==> src/rtl/softmax_frame_ctl.sv <==
// Frame sequencer: pulls FRAME_LEN words from the TX FIFO into the softmax engine,
// then holds the engine result for the UART until it reports the packet sent.
module softmax_frame_ctl #(
    parameter int DATA_WIDTH = 16,
    parameter int FRAME_LEN  = 8,
    parameter int PKT_WIDTH  = 128,
    parameter int TIMEOUT    = 1024
) (
    input  logic                  clk,
    input  logic                  rst_n,
    input  logic                  enable,
    input  logic                  err_clr,
    input  logic                  fifo_empty,
    input  logic [DATA_WIDTH-1:0] fifo_rd_data,
    output logic                  fifo_rd_en,
    output logic [DATA_WIDTH-1:0] eng_data,
    output logic                  eng_data_vld,
    output logic                  eng_start,
    input  logic                  eng_done,
    input  logic [PKT_WIDTH-1:0]  eng_result,
    output logic [PKT_WIDTH-1:0]  pkt_data,
    output logic                  pkt_valid,
    input  logic                  pkt_done,
    output logic [15:0]           frame_cnt,
    output logic                  busy,
    output logic                  timeout_err
);

    localparam int RC_W = $clog2(FRAME_LEN + 1);
    localparam int TC_W = $clog2(TIMEOUT);

    typedef enum logic [2:0] {
        IDLE,
        FETCH,
        DRAIN,
        START,
        COMPUTE,
        SEND
    } state_t;

    state_t                 state_q;
    logic [RC_W-1:0]        rd_cnt_q;
    logic [RC_W-1:0]        rd_cnt_d;
    logic [TC_W-1:0]        tmo_cnt_q;
    logic [TC_W-1:0]        tmo_cnt_d;
    logic [15:0]            frame_cnt_q;
    logic [15:0]            frame_cnt_d;
    logic                   eng_data_vld_q;
    logic                   eng_start_q;
    logic [PKT_WIDTH-1:0]   pkt_data_q;
    logic                   pkt_valid_q;
    logic                   busy_q;
    logic                   timeout_err_q;

    always_comb begin
        rd_cnt_d    = rd_cnt_q + 1'b1;
        tmo_cnt_d   = tmo_cnt_q + 1'b1;
        frame_cnt_d = frame_cnt_q + 16'd1;
    end

    // Read strobe is combinational so a word can be popped every cycle.
    assign fifo_rd_en = (state_q == FETCH) && !fifo_empty && (rd_cnt_q < RC_W'(FRAME_LEN));

    // FIFO data lags its strobe by one cycle, which is exactly when eng_data_vld is high.
    assign eng_data     = eng_data_vld_q ? fifo_rd_data : '0;
    assign eng_data_vld = eng_data_vld_q;
    assign eng_start    = eng_start_q;
    assign pkt_data     = pkt_data_q;
    assign pkt_valid    = pkt_valid_q;
    assign frame_cnt    = frame_cnt_q;
    assign busy         = busy_q;
    assign timeout_err  = timeout_err_q;

    always_ff @(posedge clk) begin
        if (!rst_n) begin
            state_q        <= IDLE;
            rd_cnt_q       <= '0;
            tmo_cnt_q      <= '0;
            frame_cnt_q    <= '0;
            eng_data_vld_q <= 1'b0;
            eng_start_q    <= 1'b0;
            pkt_data_q     <= '0;
            pkt_valid_q    <= 1'b0;
            busy_q         <= 1'b0;
            timeout_err_q  <= 1'b0;
        end else begin
            eng_data_vld_q <= fifo_rd_en;
            eng_start_q    <= 1'b0;
            // A timeout set later in this block overrides a simultaneous clear.
            if (err_clr) begin
                timeout_err_q <= 1'b0;
            end
            case (state_q)
                IDLE: begin
                    if (enable) begin
                        state_q  <= FETCH;
                        busy_q   <= 1'b1;
                        rd_cnt_q <= '0;
                    end
                end
                FETCH: begin
                    if (fifo_rd_en) begin
                        rd_cnt_q <= rd_cnt_d;
                        if (rd_cnt_q == RC_W'(FRAME_LEN - 1)) begin
                            state_q <= DRAIN;
                        end
                    end
                end
                DRAIN: begin
                    state_q     <= START;
                    eng_start_q <= 1'b1;
                end
                START: begin
                    state_q   <= COMPUTE;
                    tmo_cnt_q <= '0;
                end
                COMPUTE: begin
                    if (eng_done) begin
                        pkt_data_q  <= eng_result;
                        pkt_valid_q <= 1'b1;
                        state_q     <= SEND;
                    end else if (tmo_cnt_q == TC_W'(TIMEOUT - 1)) begin
                        timeout_err_q <= 1'b1;
                        state_q       <= IDLE;
                        busy_q        <= 1'b0;
                    end else begin
                        tmo_cnt_q <= tmo_cnt_d;
                    end
                end
                SEND: begin
                    if (pkt_done) begin
                        frame_cnt_q <= frame_cnt_d;
                        pkt_valid_q <= 1'b0;
                        state_q     <= IDLE;
                        busy_q      <= 1'b0;
                    end
                end
                default: begin
                    state_q <= IDLE;
                    busy_q  <= 1'b0;
                end
            endcase
        end
    end

endmodule

==> config.mk <==
export PLATFORM = ihp-sg13g2
export DESIGN_NAME = softmax_frame_ctl
export DESIGN_NICKNAME = d
export VERILOG_FILES = /design/src/rtl/softmax_frame_ctl.sv
export SDC_FILE = /design/constraint.sdc
export NUM_CORES = 1
export LEC_CHECK = 0
export BUFFER_PORTS_ARGS = -buffer_cell sg13g2_buf_2
export CORE_UTILIZATION = 50
export CTS_CLUSTER_SIZE = 6
export DETAILED_ROUTE_END_ITERATION = 12
export PLACE_DENSITY = 0.82
export SYNTH_ARGS = -nofsm -noshare
export SYNTH_HDL_FRONTEND = slang
export SYNTH_SLANG_ARGS = --single-unit
export TNS_END_PERCENT = 30
==> constraint.sdc <==
create_clock -name clk -period 1.7 [get_ports clk]
set_clock_uncertainty 0.2 [all_clocks]
set_input_delay 0 -clock clk [delete_from_list [all_inputs] [get_ports clk]]
set_output_delay 0 -clock clk [all_outputs]
set_load 0.05 [all_outputs]
* Yosys cells after proc, flatten, opt, wreduce, memory -nomap -nowiden
Index checks and enable logic that the tools add are counted.
** Word-level totals
- Bits in registers :: 166
- Bits of input ports :: 151
- Word-level logic and storage cells :: 72
** Cells by class
- Bitwise gates (word level) :: 1
- $lt $le $gt $ge :: 1
- Reductions and logical operators :: 15
- $add $sub $neg :: 3
- Eq/ne operators :: 16
- Muxes and demuxes :: 26
** Operator list (number)
- two-way mux 10 bit :: 2
- one-hot mux 10 bit (2 select lines) :: 1
- two-way mux 3 bit :: 6
- one-hot mux 3 bit (6 select lines) :: 1
- adder 16 x 1 -> 16 bit (second input constant) :: 1
- two-way mux 16 bit :: 1
- != test 2 bit (second input constant) :: 7
- adder 10 x 1 -> 10 bit (second input constant) :: 1
- == test 10 bit (second input constant) :: 1
- two-way mux 1 bit :: 10
- AND reduction 5 bit :: 2
- AND reduction 3 bit :: 3
- two-way mux 4 bit :: 2
- one-hot mux 4 bit (2 select lines) :: 1
- == test 3 x 2 -> 1 bit (second input constant) :: 2
- == test 3 bit (second input constant) :: 2
- nonzero test 2 bit :: 3
- adder 4 x 1 -> 4 bit (second input constant) :: 1
- == test 4 x 3 -> 1 bit (second input constant) :: 1
- less-than comparator 4 bit (second input constant) :: 1
- one-hot mux 1 bit (4 select lines) :: 1
- AND reduction 2 bit :: 2
- == test 3 x 1 -> 1 bit (second input constant) :: 1
- zero test 3 bit :: 1
- 7 further kinds :: 8

* Logic depth before layout (Yosys ltp)
Gate-level depths: netlist of the first run.
- Depth after elaboration :: 5
- Depth in mapped cells :: 8

* Worst setup path after synthesis of the first run
Ideal clock, no wire load.
- Path kind :: reg-to-reg
- Start :: register frame_cnt_q[0] (netlist: frame_cnt[0])
- End :: register frame_cnt_q[15] (netlist: frame_cnt[15])
- Arrival :: 1.168 ns
- Path slack :: 0.208 ns
- Data required time :: 1.376 ns
- Cell stages (with the launch flop) :: 7
- Path buffers :: 1
- Setup time :: 0.124 ns
- Cell sequence :: dfrbpq_1 -> nand2_1 -> or4_2 -> buf_1 -> nor4_1 -> xnor2_1 -> nor2_1
** Between the ends
- Cells in the longest elaborated chain, start to end :: 1
** RTL lines
- start: declaration :: line 46 : logic [15:0] frame_cnt_q;
- start signal: assignment :: line 132 : frame_cnt_q <= frame_cnt_d;
- adder 16 x 1 -> 16 bit :: line 58 : frame_cnt_d = frame_cnt_q + 16'd1;
No other way between the ends.
A chain may end at the register's enable or synchronous reset.

* Worst setup path after layout of the first run
- Start :: register state_q[0]
- End :: register pkt_data_q[120] (netlist: pkt_data[120])
** Between the ends
- Cells in the longest elaborated chain, start to end :: 2
** RTL lines
- start: declaration :: line 41 : state_t state_q;
- start signal: assignment :: line 76 : state_q <= IDLE;
- start signal: assignment :: line 96 : state_q <= FETCH;
- start signal: assignment :: line 105 : state_q <= DRAIN;
- == test 3 bit :: line 93 : case (state_q)
- AND reduction 2 bit (no line)
- end signal: assignment :: line 119 : pkt_data_q <= eng_result;
- end: declaration :: line 50 : logic [PKT_WIDTH-1:0] pkt_data_q;
No other way between the ends.

==> results of run 1 <==
worst paths after layout:
path	startpoint	to	slack, ns
min reg2reg	pkt_data[12]	pkt_data[12]	0.10
min	eng_result[74]	pkt_data[74]	0.01
max	state_q[0]	pkt_data[120]	0.007
max reg2reg	state_q[0]	pkt_data[120]	0.007
sequential cells by signal, indices dropped and copies added (netlist names):
register      count
tmo_cnt_q        10
frame_cnt        16
state_q           3
eng_start         1
busy              1
pkt_valid         1
rd_cnt_q          4
pkt_data        128
eng_data_vld      1
timeout_err       1
power by group:
part	total, W	internal, W	switching [W]
combinational	0.00132	0.000627	0.000689
clock	0.00423	0.00280	0.00142
sequential	0.00550	0.00543	0.0000640
total	0.0110	0.00886	0.00218
cells by family (layout without fill, tap and decap cells):
kind of cell	count (synthesis)	count (layout)
AO/OA/AOI/OAI	166	166
XOR/XNOR	17	17
multiplexers	2	2
other	1	166
AND/OR/NAND/NOR	381	381
buffers and inverters	72	730
flip-flops	166	166
area by class of cell:
cell class                 count  share of cell area
clock buffer                  49              0.0637
clock inverter                 6             0.00138
inverter                       9             0.00207
multi-input combinational    566               0.204
sequential                   166               0.344
tie                          166              0.0510
timing repair buffer         666               0.333
tightest hold or removal path: stages:
cell	delay [ns]
dlygate4sd3_1	0.36
buf_2	0.08
nand2_1	0.04
a21oi_1	0.06
stage by stage:
step                hold WS (ns)  std cells  area [um2]  TNS [ns]  power (W)
floorplan                -0.0942        970       14700         0    0.00607
global placement         -0.0313       1308       17800         0    0.00633
detailed placement       -0.0293       1311       17800         0    0.00635
CTS                      0.00117       1620       23500         0     0.0108
global route            -0.00273       1628       23600    -0.190     0.0113
finish                    0.0129       1628       23600         0     0.0110
layer usage:
layer   global-route usage  part of all wire  vias up
Metal2               0.456              0.49     4708
Metal3               0.220              0.36      902
Metal4              0.0411              0.15       36
Metal1                   -                 -     4250
Metal5                   0            0.0046        -
placed cells by master (no fill, tap or decap), types with 15 or more instances in the layout:
cell type      netlist  routed
inv_1                9      15
o21ai_1             17      17
dlygate4sd3_1        0     256
tiehi                1     166
buf_16               1      16
buf_8                1      39
nand2_1            274     274
buf_2                5     329
buf_1               53      72
nor2_1              30      29
a21oi_1            146     146
dfrbpq_1           166     165
and2_1              26      25
what timing repair did:
item / in CTS / in global routing
setup buffers: 0 / 6
endpoints found under the setup margin: 0 / 60
hold buffers: 254 / 2
hold endpoints to repair: 166 / 2
resized for setup: 0 / 5
==> flow_summary_export.csv, run 1 <==
group,metric,value,unit
place,dpl.hpwl,27.3,mm
detailed_routing,drt_iter0_drc,1032,
detailed_routing,drtPass1Iterations,5,
detailed_routing,routed-wl-metal4,8.18,mm
clock_tree,cts_sinks,166,
critical_path,rr_worst_depth,7,
global_route,grt_start_max_net_pins,17,
layout,nets,1775,
critical_path,critical-path-top-delay-family,"buffers and inverters",
critical_path,worstSetupPathType,"reg -> reg",
sta,worst_pin_slew,0.376,ns
detailed_routing,detail-route-antenna-nets,0,
yosys,muxShareOfSynthArea,0.00268,
sta,finalHoldViolations,0,
critical_path,cp-start-kind,"register",
critical_path,end_kind,"register",
layout,final_util,0.885,
yosys,synth_seq_cells,166,
run,cap_viol_max_count,0,
sta,finalCritPeriodShare,0.996,
yosys,synth_xor_xnor_area_share,0.0182,
die,core-area,0.0267,mm2
clock_tree,cts_root_buffer,"buf_8",
status,status,"finished with violations",
worst_hold_path,hold_class,"in -> reg",
place,pre_cts_ws,0.0585,ns
critical_path,cp_max_fo,8,
global_route,grt_pass1_wl,75.8,mm
detailed_routing,metal3WireLength,19.7,mm
clock_tree,path_clk_slew,0.03,ns
yosys,avgSynthCellArea,16.8,um2
place,io_buffers,316,
power,power_density,467,mW/mm2
yosys,ys_seq_area_frac,0.600,
clock_tree,clkLatencyLatePin,0.37,ns
global_route,track_usage,0.172,
layout,drive_above_1_share,0.244,
critical_path,crit_arrival,1.72,ns
clock_tree,clock_path_buffers,3,
yosys,yosysWarnings,1,
detailed_routing,wirelength,55.4,mm
yosys,synth_comb_area_leader,"simple AND/OR/NAND/NOR gates",
die,initial_utilization,0.508,
power,peakVddDrop,20.4,mV
die,ioPinCount,317,
die,std_cell_rows,43,
die,die_height,200,um
layout,layout.area.seq,0.00813,mm2
layout,n_fill_cell,709,
sta,final_max_slew_viol_count,0,
yosys,synth_top_area_frac,0.600,
detailed_routing,wl_metal2,27.3,mm
clock_tree,htree_levels,5,
sta,fmax,591,MHz
critical_path,cpMostUsedCell,"buf_1",
detailed_routing,vias,9896,
place,place_congestion,0.593,
die,tapCellCount,0,
detailed_routing,viasPerCell,6.08,
detailed_routing,routedWlPerCell,34.0,um
critical_path,cpPeakStageDelay,0.23,ns
global_route,antenna_found_initial,0,
yosys,synth_common_cells,"nand2_1 (274), dfrbpq_1 (166), a21oi_1 (146), buf_1 (53), nor2_1 (30)",
yosys,synthFlopType,"dfrbpq_1",
global_route,grt_pass1_vias,9431,
sta,fin_ws,0.00743,ns
critical_path,worst-path-stages,7,
worst_hold_path,hold_depth,4,
layout,antenna_cells,0,
yosys,ys_types,36,
yosys,syn_inst,805,
yosys,yosys.area_share.simple,0.223,
sta,setup_violations,0,
sta,drv_fanout,1,
yosys,synth_compound_area_frac,0.112,
sta,slew_headroom,0.850,
critical_path,path_cells,"nor2_1 > and2_2 > buf_1 > buf_8 > buf_1 > nand2_1 > a21oi_1",
clock_tree,numCtsBuffers,49,
yosys,yosys.area.top_type,"dfrbpq_1",
detailed_routing,drc,0,
critical_path,cp.required,1.72,ns
sta,period_minus_slack,1.69,ns
layout,multi_input_area,0.00483,mm2
critical_path,cpMaxStageDelayCell,"dfrbpq_1",
layout,synthToLayoutAreaGrowth,74.3,%
yosys,synth_area_leaders,"dfrbpq_1 (60%), nand2_1 (15%), a21oi_1 (9.8%), buf_1 (2.8%), and2_1 (1.7%)",
power,p_leak,460,nW
status,violations,"fanout limit",
yosys,syn_area,0.0135,mm2
critical_path,path_buf_inv,3,
yosys,yosysMostFrequentCell,"nand2_1",
die,dieWidth,200,um
global_route,grt.overflow.total,0,
clock_tree,cts_tree,"done",
die,die_area,0.0398,mm2
(Power assumes the default switching activity.)
==> inputs of run 2 (changes only) <==
- SETUP_SLACK_MARGIN: unset -> 0.05
==> run 2 against run 1 <==
The flow still finishes with violations (fanout limit). Non-clock buffer count decreased by 3. Design area about the same. Sequential share of layout area about the same. Sequential cell count unchanged. Routed wire length decreased by 4.2%. Highest routed layer unchanged.
==> flow_summary_export.csv, run 2 (synthesis gave the netlist of run 1 again) <==
group,metric,value,unit
status,status,"finished with violations",
status,violations,"fanout limit",
sta,final_max_slew_viol_count,0,
clock_tree,htree_levels,5,
layout,final_common_cell,"buf_2",
detailed_routing,metal3WireLength,19.4,mm
layout,final_cell_area,0.0236,mm2
detailed_routing,wirelength,53.1,mm
sta,fin_hold_ws,0.0116,ns
sta,finalCritPeriodShare,0.942,
clock_tree,clkLatencyLatePin,0.37,ns
worst_hold_path,hold_class,"in -> reg",
layout,nets,1772,
critical_path,cp_max_fo,8,
critical_path,worstSetupPathType,"reg -> reg",
global_route,track_usage,0.174,
critical_path,cp.required,1.72,ns
die,initial_utilization,0.508,
critical_path,end_kind,"register",
detailed_routing,detail-route-antenna-nets,0,
detailed_routing,wl_metal2,26.6,mm
die,dieWidth,200,um
worst_hold_path,holdCritStartpoint,"eng_result[74]",
place,dpl.hpwl,27.3,mm
die,tapCellCount,0,
worst_hold_path,hold_depth,4,
layout,largest_register_ffs,128,
detailed_routing,drt_iter0_drc,1031,
detailed_routing,viasPerCell,5.96,
layout,drive_above_1_share,0.245,
power,power,0.0110,W
sta,worst_pin_slew,0.371,ns
global_route,grt_pass1_vias,9488,
sta,finalHoldViolations,0,
clock_tree,cts_tree,"done",
clock_tree,cts_root_buffer,"buf_8",
die,die_area,0.0398,mm2
clock_tree,cts_sinks,166,
sta,period_minus_slack,1.60,ns
die,die_height,200,um
layout,antenna_cells,0,
layout,synthToLayoutAreaGrowth,74.2,%
die,core-area,0.0267,mm2
place,place_congestion,0.593,
sta,fin_tns_setup,0,ns
sta,fmax,624,MHz
die,ioPinCount,317,
power,power_density,467,mW/mm2
critical_path,rr_worst_depth,7,
critical_path,reg2reg_to,"pkt_data[68]",
global_route,grt_start_max_net_pins,17,
global_route,grt_pass1_wl,76.6,mm
critical_path,r2r-start,"state_q[1]",
clock_tree,numCtsBuffers,49,
worst_hold_path,hold_path_end,"pkt_data[74]",
sta,setup_violations,0,
place,place_area,0.0178,mm2
place,io_buffers,316,
clock_tree,path_clk_slew,0.03,ns
global_route,antenna_found_initial,0,
critical_path,crit_arrival,1.62,ns
detailed_routing,drc,0,
detailed_routing,routedWlPerCell,32.7,um
power,p_leak,466,nW
sta,drv_fanout,1,
clock_tree,clock_path_buffers,3,
global_route,grt.overflow.total,0,
critical_path,cp-start-kind,"register",
run,cap_viol_max_count,0,
detailed_routing,vias,9680,
sta,slew_headroom,0.852,
detailed_routing,drtPass1Iterations,5,
sta,rsz0062_at_grt,"true",
critical_path,r2r_slack,0.1,ns
die,std_cell_rows,43,
power,peakVddDrop,13.3,mV
layout,layout_common_cells,"buf_2 (331), nand2_1 (274), dlygate4sd3_1 (256), dfrbpq_1 (166), tiehi (166)",
detailed_routing,routed-wl-metal4,7.00,mm
==> run 2: cell types whose count changed in the layout (fill, tap and decap cells not counted), sizes merged <==
cell,previous run,this run
buf,459,456
==> run 2: through the flow <==
stage	util	instances	setup WS, ns
final	0.885	1625	0.0981
after detailed placement	0.668	1311	0.0585
after global routing	0.885	1625	0.0286
after CTS	0.882	1620	0.113
after global placement	0.668	1308	0.157
after floorplan	-	970	0.208
==> run 2: how the worst max path moves through the flow <==
stage	start	endpoint	cells past startpoint
finish	state_q[1]	pkt_data[68]	7
global route	state_q[1]	pkt_data[68]	7
CTS	state_q[2]	rd_cnt_q[0]	7
detailed placement	state_q[1]	pkt_data[76]	7
global placement	tmo_cnt_q[2]	state_q[1]	5
floorplan	frame_cnt[0]	frame_cnt[15]	6
==> run 2: worst max-delay path, stage by stage, from the launching register on <==
cell and delay (ns):
dfrbpq_1 0.27, nor2_2 0.10, nand2_1 0.14, buf_8 0.13
buf_1 0.15, buf_2 0.17, nand2_1 0.12, a21oi_1 0.17
==> run 2: final cells by class <==
| class | count | area (um2) |
|---|---|---|
| clock buffers | 49 | 1500 |
| clock inverters | 6 | 32.7 |
| fillers | 690 | 3080 |
| inverters | 9 | 49.0 |
| multi-input cells | 566 | 4830 |
| flip-flops and latches | 166 | 8130 |
| tie cells | 166 | 1200 |
| repair buffers | 663 | 7850 |
==> run 2: power breakdown <==
group | internal, W | switching, W
combinational | 0.000627 | 0.000671
clock | 0.00280 | 0.00142
sequential | 0.00543 | 0.0000622
==> run 2: routing by layer <==
layer	GRT usage	up-vias	share of wire
Metal1	-	4241	-
Metal2	0.458	4605	0.50
Metal3	0.219	817	0.37
Metal4	0.0513	17	0.13
Metal5	0	-	0.0013
==> run 2: repair_timing <==
item                       CTS  global route
hold buffers               254             2
setup buffers                0             3
resized for setup            1             4
hold endpoints to repair   166             2
pin swaps                    0             2
setup endpoints to repair    1            25
